`src/rtl/ram8_access_arbiter.sv`:
```
// ram8_access_arbiter: shares one RAM8-style memory between NUM_REQ requesters with a one-cycle ack.
// Round-robin by default; define ARB_FIXED_PRIORITY_EN for lowest-index-wins selection.
module ram8_access_arbiter #(
    parameter int NUM_REQ = 4,
    parameter int WIDTH   = 16,
    parameter int ADDR_W  = 3
) (
    input  logic                      clk,
    input  logic                      reset,
    input  logic [NUM_REQ-1:0]        req,
    input  logic [NUM_REQ-1:0]        we,
    input  logic [NUM_REQ*ADDR_W-1:0] addr,
    input  logic [NUM_REQ*WIDTH-1:0]  wdata,
    output logic [NUM_REQ-1:0]        ack,
    output logic [WIDTH-1:0]          rdata,
    input  logic [WIDTH-1:0]          ram_out,
    output logic [WIDTH-1:0]          ram_in,
    output logic                      ram_load,
    output logic [ADDR_W-1:0]         ram_address,
    output logic                      busy
);
    localparam int IDX_W = (NUM_REQ > 1) ? $clog2(NUM_REQ) : 1;

    typedef enum logic [1:0] {IDLE, ACCESS, DONE} state_t;

    state_t            state;
    state_t            next_state;
    logic [IDX_W-1:0]  gnt_idx;
    logic [IDX_W-1:0]  last_idx;
    logic [IDX_W-1:0]  win_idx;
    logic [ADDR_W-1:0] lat_addr;
    logic [WIDTH-1:0]  lat_data;
    logic              lat_we;
    logic              found;
    logic              arbitrating;

    assign arbitrating = (state == IDLE) || (state == DONE);

`ifdef ARB_FIXED_PRIORITY_EN
    // Lowest index wins and nothing is masked, so a request held past its ack is served again.
    always_comb begin
        found   = 1'b0;
        win_idx = '0;
        for (int i = NUM_REQ - 1; i >= 0; i--) begin
            if (req[i]) begin
                found   = 1'b1;
                win_idx = IDX_W'(i);
            end
        end
    end
`else
    logic [NUM_REQ-1:0] cand_req;
    int                 cand;

    // Scan downward so the last hit is the nearest index after last_idx; the acked index is masked.
    always_comb begin
        cand_req = req;
        if (state == DONE) begin
            cand_req[gnt_idx] = 1'b0;
        end
        found   = 1'b0;
        win_idx = '0;
        cand    = 0;
        for (int k = NUM_REQ; k >= 1; k--) begin
            cand = (int'(last_idx) + k) % NUM_REQ;
            if (cand_req[IDX_W'(cand)]) begin
                found   = 1'b1;
                win_idx = IDX_W'(cand);
            end
        end
    end
`endif

    always_comb begin
        next_state = state;
        case (state)
            IDLE, DONE: next_state = found ? ACCESS : IDLE;
            ACCESS:     next_state = DONE;
            default:    next_state = IDLE;
        endcase
    end

    always_ff @(posedge clk) begin
        if (reset) begin
            state    <= IDLE;
            gnt_idx  <= '0;
            last_idx <= IDX_W'(NUM_REQ - 1);
            lat_addr <= '0;
            lat_data <= '0;
            lat_we   <= 1'b0;
            ack      <= '0;
            rdata    <= '0;
        end else begin
            state <= next_state;
            ack   <= '0;
            if (state == ACCESS) begin
                rdata        <= ram_out;
                ack[gnt_idx] <= 1'b1;
            end
            if (arbitrating && found) begin
                gnt_idx  <= win_idx;
                last_idx <= win_idx;
                lat_addr <= addr[int'(win_idx) * ADDR_W +: ADDR_W];
                lat_data <= wdata[int'(win_idx) * WIDTH +: WIDTH];
                lat_we   <= we[win_idx];
            end
        end
    end

    // Reset gates the write strobe combinationally so an interrupted write never lands.
    assign ram_load    = (state == ACCESS) && lat_we && !reset;
    assign ram_address = lat_addr;
    assign ram_in      = lat_data;
    assign busy        = (state == ACCESS);

endmodule

```
`config.mk`:
```
export PLATFORM = asap7
export DESIGN_NAME = ram8_access_arbiter
export DESIGN_NICKNAME = d
export VERILOG_FILES = /design/src/rtl/ram8_access_arbiter.sv
export SDC_FILE = /design/constraint.sdc
export NUM_CORES = 1
export LEC_CHECK = 0
export BUFFER_PORTS_ARGS = -buffer_cell BUFx2_ASAP7_75t_R
export CAP_MARGIN = 20
export CORE_UTILIZATION = 35
export CORNER = WC
export DETAILED_ROUTE_END_ITERATION = 10
export MAX_ROUTING_LAYER = M5
export PLACE_DENSITY = 0.6
export SYNTH_ARGS = -nofsm -noshare
export SYNTH_HDL_FRONTEND = slang
export SYNTH_SLANG_ARGS = --single-unit
```
`constraint.sdc`:
```
# times in ps, capacitances in fF
create_clock -name clk -period 990 [get_ports clk]
set_clock_uncertainty 15 [all_clocks]
set_input_delay 49.5 -clock clk [delete_from_list [all_inputs] [get_ports clk]]
set_output_delay 49.5 -clock clk [all_outputs]
set_load 0.5 [all_outputs]
```
======== After elaboration in Yosys (flattened, before gate mapping) ========
Cells that the tools add are included.
word-level totals
  flip-flop bits (word level) ............. 46
  input bits .............................. 102
  output and inout bits ................... 41
  logic and storage cells ................. 63
cells by class
  add/subtract/negate cells ............... 4
  multiply operators ...................... 1
  order comparisons ....................... 7
  equal/unequal tests ..................... 2
  shift operators ......................... 2
  multiplexer cells ....................... 27
  bitwise operators ....................... 3
  reduce and logical (&&, ||, !) cells .... 9
operators by type and width
  cell                                                                                  number
  64-bit by 7-bit variable part select with 16-bit output                               1
  2-bit by 4-bit less-than comparator with 1-bit output (second input constant)         4
  1-bit two-way mux                                                                     15
  12-bit by 5-bit variable part select with 3-bit output                                1
  1-bit binary-select mux with 2-bit select                                             5
  2-bit two-way mux                                                                     4
  2-bit by 3-bit less-than comparator with 1-bit output (second input constant)         2
  2-bit by 1-bit adder with 2-bit output (second input constant)                        2
  2-bit adder (second input constant)                                                   2
  4-bit AND                                                                             1
  1-bit logical AND                                                                     4
  2-bit by 2-bit multiplier with 4-bit output (second input constant)                   1
  4-bit two-way mux                                                                     1
  4-bit NOT                                                                             1
  2-bit one-hot mux with 2 select lines                                                 1
  2-bit OR reduction                                                                    2
  1-bit demux with 2-bit select                                                         1
  2-bit by 1-bit == test with 1-bit output (second input constant)                      1
  2-bit == test (second input constant)                                                 1
  2-bit by 1-bit greater-or-equal comparator with 1-bit output (second input constant)  1
  2-bit zero test                                                                       1
  1-bit zero test                                                                       1
  1-bit logical OR                                                                      1
  1-bit NOT                                                                             1

======== Depth between registers and ports, before layout ========
Gate-level depths: netlist of the first run.
  depth in word-level cells ............... 16
  depth in mapped cells ................... 10
  mapped depth without buffers ............ 7

======== Least setup slack after synthesis of the first run ========
OpenSTA, ideal clock, no wires.
  path kind ............................... register -> register
  start ................................... reg gnt_idx[1]
  end ..................................... reg lat_data[0] (netlist: ram_in[0])
  setup time .............................. 29.9 ps
  arrival time ............................ 495.8 ps
  required time ........................... 945.1 ps
  slack ................................... 449.2 ps
  stages on the path, launching flop included .. 9
  buffers on the path ..................... 1
  period minus slack after synthesis ...... 540.8 ps
  cells stage by stage .................... DFFHQNx1 INVx1 OR4x1 OA211x2 OA21x2 NOR2x1 BUFx6f AO211x2 AND4x2
between the ends
  cells in the longest elaborated chain, start to end .. 15
  elaborated cells on any way between the ends .. 30
  those cells by class .................... 2 x order compare; 1 x shift; 23 x mux; 2 x bitwise; 2 x reduce/logical
RTL lines
  item                                                                                                                                                                line      text
  start, declared                                                                                                                                                     28        logic [IDX_W-1:0] gnt_idx;
  start signal, assigned                                                                                                                                              101       gnt_idx <= win_idx;
  2-bit by 3-bit less-than comparator with 1-bit output (implied by the code) / 2-bit by 1-bit greater-or-equal comparator with 1-bit output (equally long branches)  59        cand_req[gnt_idx] = 1'b0;
  1-bit logical AND (implied by the code)                                                                                                                             59
  1-bit two-way mux (implied by the code)                                                                                                                             59
  1-bit demux with 2-bit select *                                                                                                                                     59
  4-bit NOT (no source line) *                                                                                                                                        -
  4-bit AND (no source line) *                                                                                                                                        -
  4-bit two-way mux *                                                                                                                                                 58        if (state == DONE) begin
  1-bit binary-select mux with 2-bit select                                                                                                                           66        if (cand_req[IDX_W'(cand)]) begin
  1-bit two-way mux (implied by the code) (2 in a row)                                                                                                                66
  2-bit two-way mux / 1-bit two-way mux (equally long branches) (4 in a row)                                                                                          66
  64-bit by 7-bit variable part select with 16-bit output / 1-bit logical AND (equally long branches)                                                                 104, 100
  end signal, assigned                                                                                                                                                104       lat_data <= wdata[int'(win_idx) * WIDTH +: WIDTH];
  end, declared                                                                                                                                                       32        logic [WIDTH-1:0] lat_data;
Mark *: on every way between the ends. The rest lies on a longest branch, timed or not. The select of a mux whose other input is x is not followed.
A chain may end at the register's enable or synchronous reset.

======== Worst setup path after layout of the first run ========
  start ................................... reg state[0]
  end ..................................... reg lat_data[8] (netlist: ram_in[8])
between the ends
  cells in the longest elaborated chain, start to end .. 10
  elaborated cells on any way between the ends .. 26
  those cells by class .................... 1 x eq/ne; 1 x shift; 21 x mux; 3 x reduce/logical
RTL lines
  item                                                                                                 line      text
  start, declared                                                                                      26        state_t state;
  start signal, assigned                                                                               94        state <= next_state;
  2-bit == test                                                                                        37, 58
  4-bit two-way mux                                                                                    58
  1-bit binary-select mux with 2-bit select                                                            66
  1-bit two-way mux (implied by the code) (2 in a row)                                                 66
  2-bit two-way mux / 1-bit two-way mux (equally long branches) (4 in a row)                           66
  64-bit by 7-bit variable part select with 16-bit output / 1-bit logical AND (equally long branches)  104, 100
Several ways; a longest one is shown, not always the timed one. The select of a mux whose other input is x is not followed.

==> results of run 1 <==
-- registers in the layout (all words and copies together), names as in the netlist --
signal / flops
ack: 4
gnt_idx: 2
last_idx: 2
lat_we: 1
ram_address: 3
ram_in: 16
rdata: 16
state: 2
-- worst max path at each step --
stage                endpoint  cells after the start  startpoint
floorplan           ram_in[0]                      8  gnt_idx[1]
global placement    ram_in[3]                      7    state[0]
detailed placement  ram_in[3]                      7    state[0]
CTS                 ram_in[3]                      7    state[0]
global route        ram_in[3]                      7    state[0]
finish              ram_in[8]                      7    state[0]
-- cell type report --
class / count / area, µm²
fillers: 623 / 64.3
multi-input cells: 203 / 22.1
flip-flops and latches: 46 / 13.4
repair buffers: 163 / 11.9
inverters: 52 / 2.33
well taps: 80 / 2.33
clock buffers: 6 / 0.714
clock inverters: 2 / 0.190
-- cell usage in the layout (no fill, tap or decap), drive strengths merged --
| master | instances |
|---|---|
| AND3 | 7 |
| AO21 | 37 |
| AO22 | 2 |
| OA211 | 19 |
| OA21 | 60 |
| AO211 | 5 |
| OR3 | 5 |
| OA31 | 1 |
| AOI22 | 1 |
| DFFHQN | 46 |
| OR4 | 7 |
| AND4 | 22 |
| AO31 | 1 |
| AO221 | 17 |
| NOR3 | 1 |
| INV | 54 |
| AOI21 | 1 |
| NOR2 | 1 |
| AND2 | 3 |
| BUF | 169 |
| OR2 | 2 |
| NAND2 | 9 |
| OAI21 | 2 |
-- routing by layer --
metal  wire (µm)  GRT usage  vias to the layer above
M1             -          -                     1469
M2           427      0.179                     1813
M3           452      0.140                      264
M4           139     0.0387                       58
M5            50     0.0261                        0
M6             0          -                        0
M7             0          -                        -
-- worst max-delay path: cells and delay by family (launching register included) --
kind | cells | cell delay (ps)
AOI/OAI and AO/OA | 2 | 185
DFF | 1 | 145
buffers and inverters | 1 | 56
and+or+nand+nor | 4 | 295
-- power by group --
| group | switching (mW) | leakage [nW] | internal, mW |
|---|---|---|---|
| Clock | 0.0147 | 15.7 | 0.0114 |
| Combinational | 0.0195 | 483 | 0.0253 |
| Sequential | 0.00238 | 128 | 0.0508 |
-- metrics by stage --
stage / hold WS [ps] / cell area [µm²] / util / worst slack [ps]
4_1_cts: 4.90 / 53.0 / 0.452 / 265
5_1_grt: 3.85 / 53.0 / 0.452 / 225
3_3_place_gp: 70.9 / 50.7 / 0.433 / 276
6_report: 6.54 / 53.0 / 0.452 / 263
2_1_floorplan: 25.8 / 41.5 / - / 449
3_5_place_dp: 72.6 / 50.7 / 0.433 / 271
-- timing repair --
item                                    CTS  global route
endpoints found under the setup margin    0             0
hold endpoints to repair                 19             0
hold buffers                             18             0
setup buffers                             0             0
-- cells by family after synthesis --
group	after synthesis	synth area share
buffers and inverters	94	0.145
AOI/OAI and AO/OA	146	0.396
and+or+nand+nor	57	0.136
DFF	46	0.323
==> flow_metrics.env, run 1 <==
export IMPL_yosysWarnings=1
export IMPL_slew_violations=0
export IMPL_worst_pin_slew_ps=254
export IMPL_hp_start="wdata[8]"
export IMPL_gp_congestion=0.602
export IMPL_cp_start_kind="register"
export IMPL_grt_pass1_vias=3595
export IMPL_grt_pass1_wl_mm=1.70
export IMPL_grt_ovfl_total=0
export IMPL_nets=573
export IMPL_syn_inst=343
export IMPL_worstPathCellList="INVx5, OR4x1, AOI22x1, NAND2x1, NOR2x1, AO211x2, AND4x2"
export IMPL_peakVddDrop_mv=1.07
export IMPL_wl_per_cell_um=1.94
export IMPL_p_leak_nw=627
export IMPL_track_usage=0.102
export IMPL_ys_async_sr_fraction=0
export IMPL_cts_buffer_depth=2
export IMPL_reg2reg_slack_ps=263
export IMPL_diodes=0
export IMPL_syn_area_um2=41.5
export IMPL_drc=0
export IMPL_initial_core_util=0.354
export IMPL_cp_slowest_stage_delay_ps=145
export IMPL_cts_max_level=2
export IMPL_clk_pin_slew_worst_paths_ps=42
export IMPL_chipHeight_um=12.9
export IMPL_synth_nets=445
export IMPL_core_rowCount=40
export IMPL_portBuffers=142
export IMPL_drive_gt1_frac=0.566
export IMPL_cts_tree="built"
export IMPL_grt_max_degree=42
export IMPL_ys_seq_area_frac=0.323
export IMPL_outcome="finished, final reports clean"
export IMPL_worst_path_max_fanout=23
export IMPL_p_total_uw=125
export IMPL_ant_nets=0
export IMPL_maxSlewHeadroom=0.205
export IMPL_wl_mm=1.07
export IMPL_cts_root_buf="BUFx4"
export IMPL_r2r_end="ram_in[8]"
export IMPL_avgSynthCellArea_um2=0.121
export IMPL_r2r_start="state[0]"
export IMPL_yosys_cell_count_top_type="OA21x2"
export IMPL_num_vias=3604
export IMPL_ys_ff_latch=46
export IMPL_yosysTopAreaCellShare=0.323
export IMPL_maxCapViolCount=0
export IMPL_synth_cell_types=28
export IMPL_netlist_top_cells_count="OA21x2 (60), INVx1 (51), DFFHQNx1 (46)"
export IMPL_hpwl_um=802
export IMPL_fin_crit_sh=0.734
export IMPL_vias_per_cell=6.53
export IMPL_drtPass1Iterations=4
export IMPL_final_hold_violation_count=0
export IMPL_clock_sinks=46
export IMPL_final_setup_viol_count=0
export IMPL_cp_slowest_cell="DFFHQNx1"
export IMPL_final_cell_count_no_fill=552
export IMPL_hold_path_class="in2reg"
export IMPL_timing_fmax_mhz=1380
export IMPL_critPathKind="reg2reg"
export IMPL_dieWidth_um=12.9
export IMPL_insertion_delay_ps=83
export IMPL_totalNegativeSetupSlack_ps=0
export IMPL_ys_top_cells_by_area="DFFHQNx1 (32%), OA21x2 (15%), AO21x1 (7.8%), AO221x1 (6.0%), BUFx2 (5.4%)"
export IMPL_area_growth_pct=27.5
export IMPL_cts_buffers=5
export IMPL_pwr_density_cell_nw_per_um2=2360
export IMPL_reg2reg_depth=7
export IMPL_synth_top_cell_by_area="DFFHQNx1"
export IMPL_cp_data_arrival_time_ps=775
export IMPL_hold_depth=3
export IMPL_coreArea_um2=117
export IMPL_post_place_cells=526
export IMPL_cp_required_ps=1039
export IMPL_pin_count=143
export IMPL_holdPathEnd="ram_in[8]"
export IMPL_drt_iter0_markers=89
export IMPL_rsz0062_at_grt="no"
export IMPL_end_kind="register"
export IMPL_synth_main_ff_cell="DFFHQNx1"
export IMPL_die_area_um2=166
export IMPL_postCtsResizedCells=0
export IMPL_period_minus_slack_ps=727
(Power assumes the default switching activity.)
==> run 2: changes to the inputs <==
Settings changed: ABC_AREA set to 1, PLACE_DENSITY 0.6 to 0.61.
Clock period 990 ps to 640 ps, I/O delays scaled along.
==> run 2 against run 1 <==
Global-route usage grew 0.54 points. Sequential cell count is the same. Clock power grew 56%. Highest routed layer unchanged.
==> flow_metrics.env, run 2 <==
export IMPL_outcome="finished, final reports clean"
export IMPL_slew_violations=0
export IMPL_cts_buffer_depth=2
export IMPL_final_hold_violation_count=0
export IMPL_wl_per_cell_um=1.70
export IMPL_grt_pass1_wl_mm=2.12
export IMPL_final_cell_count_no_fill=759
export IMPL_worstPathCellList="XNOR2x2, INVx1, AOI21x1, NOR2x2, OAI21x1, NOR2x2, BUFx6f, OAI21x1, AOI21x1, BUFx2, NOR2x1, BUFx2, AOI21x1"
export IMPL_critPathKind="reg2reg"
export IMPL_ys_ff_latch=46
export IMPL_yosysWarnings=1
export IMPL_layout_common_cells="BUFx2 (256), OAI21x1 (85), AOI21x1 (63), INVx1 (56), DFFHQNx1 (44)"
export IMPL_cp_required_ps=688
export IMPL_drt_iter0_markers=32
export IMPL_worst_path_max_fanout=14
export IMPL_p_leak_nw=813
export IMPL_drive_gt1_frac=0.493
export IMPL_maxSlewHeadroom=0.284
export IMPL_totalNegativeSetupSlack_ps=0
export IMPL_power_internal_uw=333
export IMPL_worst_pin_slew_ps=229
export IMPL_synth_main_ff_cell="DFFHQNx1"
export IMPL_ys_top_cells_by_area="DFFHQNx1 (27%), OAI21x1 (20%), AOI21x1 (15%), OA21x2 (7.1%), NOR2x1 (6.1%)"
export IMPL_pwr_density_cell_nw_per_um2=9390
export IMPL_portBuffers=142
export IMPL_grt_pass1_vias=4552
export IMPL_grt_ovfl_total=0
export IMPL_drc=0
export IMPL_nets=772
export IMPL_track_usage=0.107
export IMPL_cp_data_arrival_time_ps=662
export IMPL_cp_start_kind="register"
export IMPL_initial_core_util=0.356
export IMPL_vias_per_cell=6.02
export IMPL_syn_inst=430
export IMPL_ant_nets=0
export IMPL_wl_mm=1.29
export IMPL_dieWidth_um=14.0
export IMPL_syn_area_um2=50.5
export IMPL_peakVddDrop_mv=3.09
export IMPL_clock_sinks=46
export IMPL_end_kind="register"
export IMPL_drtPass1Iterations=3
export IMPL_clkPwrFrac=0.062
export IMPL_synth_nets=532
export IMPL_post_place_cells=647
export IMPL_final_setup_viol_count=0
export IMPL_seq_power_share=0.176
export IMPL_worst_path_most_repeated_cell="AOI21x1"
export IMPL_diodes=0
export IMPL_area_growth_pct=39.2
export IMPL_hpwl_um=991
export IMPL_hold_path_class="in2reg"
export IMPL_yosys_cell_count_top_type="OAI21x1"
export IMPL_maxCapViolCount=0
export IMPL_synth_top_cell_by_area="DFFHQNx1"
export IMPL_clk_pin_slew_worst_paths_ps=42
export IMPL_cts_max_level=2
export IMPL_route_m4_wl_um=123
export IMPL_power_switching_uw=326
export IMPL_final_common_cell="BUFx2"
export IMPL_core_rowCount=44
export IMPL_combPwrFrac=0.761
export IMPL_place_area_um2=61.7
export IMPL_cpLargestDelayFamily="buffers and inverters"
export IMPL_rsz0062_at_grt="no"
export IMPL_gp_congestion=0.656
export IMPL_ys_seq_area_frac=0.266
export IMPL_wl_m3_um=580
export IMPL_cts_buffers=5
export IMPL_die_area_um2=196
export IMPL_p_total_uw=660
export IMPL_coreArea_um2=142
export IMPL_cts_root_buf="BUFx4"
export IMPL_cp_slowest_cell="DFFHQNx1"
export IMPL_synth_cell_types=22
export IMPL_netlist_top_cells_count="OAI21x1 (85), AOI21x1 (63), INVx1 (56)"
export IMPL_timing_fmax_mhz=1630
export IMPL_pin_count=143
export IMPL_chipHeight_um=14.0
export IMPL_avgSynthCellArea_um2=0.117
export IMPL_grt_max_degree=33
export IMPL_cp_slowest_stage_delay_ps=110
export IMPL_final_area_um2=70.3
export IMPL_switching_share=0.494
export IMPL_top_layer_used="M5"
export IMPL_fin_crit_sh=0.961
export IMPL_ys_async_sr_fraction=0
export IMPL_period_minus_slack_ps=615
export IMPL_wl_m2_um=542
export IMPL_cp_num_buf_inv=4
export IMPL_num_vias=4571
export IMPL_yosysTopAreaCellShare=0.266
export IMPL_insertion_delay_ps=84
export IMPL_cts_tree="built"
run 2: cell count changes after synthesis, moves of 17 or more:
cell,change
OAI21x1,+83
AOI21x1,+62
NOR2x1,+34
OA21x2,-25
BUFx2,-21
AND4x1,-19
OA211x2,-19
AO221x1,-17
run 2: final timing paths:
path               start              to  slack (ps)  cells after the start
min            wdata[51]       ram_in[3]           3                      4
min reg2reg    ram_in[2]       ram_in[2]          83                      2
max          last_idx[0]  ram_address[1]          25                     13
max reg2reg  last_idx[0]  ram_address[1]          25                     13
run 2: what timing repair did:
| action | 4_1_cts | 5_1_grt |
|---|---|---|
| setup endpoints to repair | 0 | 12 |
| setup buffers | 0 | 3 |
| gates resized for setup | 0 | 3 |
| endpoints found under the hold margin | 36 | 0 |
| hold buffers | 101 | 0 |
run 2: layout make-up:
type | count | area (µm²)
multi-input cells | 293 | 31.1
well taps | 88 | 2.57
flip-flops and latches | 46 | 13.4
clock buffers | 6 | 0.714
repair buffers | 263 | 19.5
fillers | 754 | 71.5
inverters | 61 | 2.77
clock inverters | 2 | 0.190
run 2: tightest hold or removal path, stage by stage:
cell and delay [ps]:
BUFx2 24, NAND2x1 16, AND3x1 41, NOR2x2 17
run 2: cell families (layout without fill, tap and decap cells):
family          count (synthesis)  count (layout)  synth area share
buf+inv                        91             332             0.118
simple gates                   85              85             0.159
xor+xnor                        1               1           0.00318
compound gates                207             207             0.454
flops                          46              46             0.266
run 2: through the flow:
stage | worst slack [ps] | hold slack (ps) | util
after floorplan | 103 | 14.8 | -
after global placement | 56.7 | 59.8 | 0.436
after detailed placement | 44.0 | 59.9 | 0.436
after CTS | 12.3 | 0.710 | 0.494
after global routing | 4.26 | 0.569 | 0.496
final | 25.2 | 3.20 | 0.496
run 2: per-layer routing:
layer | vias to the layer above | track usage
M3 | 272 | 0.158
M4 | 51 | 0.0287
M2 | 2349 | 0.192
M1 | 1899 | -
M7 | - | -
M5 | 0 | 0.0210
M6 | 0 | -
run 2: power by group through the flow:
| stage | Sequential [mW] | Combinational, mW | Clock (mW) |
|---|---|---|---|
| after global placement | 0.120 | 0.438 | 0 |
| after global routing | 0.118 | 0.531 | 0.0443 |
| after CTS | 0.117 | 0.500 | 0.0422 |
| after floorplan | 0.115 | 0.401 | 0 |
| final | 0.116 | 0.503 | 0.0410 |
| after detailed placement | 0.120 | 0.441 | 0 |
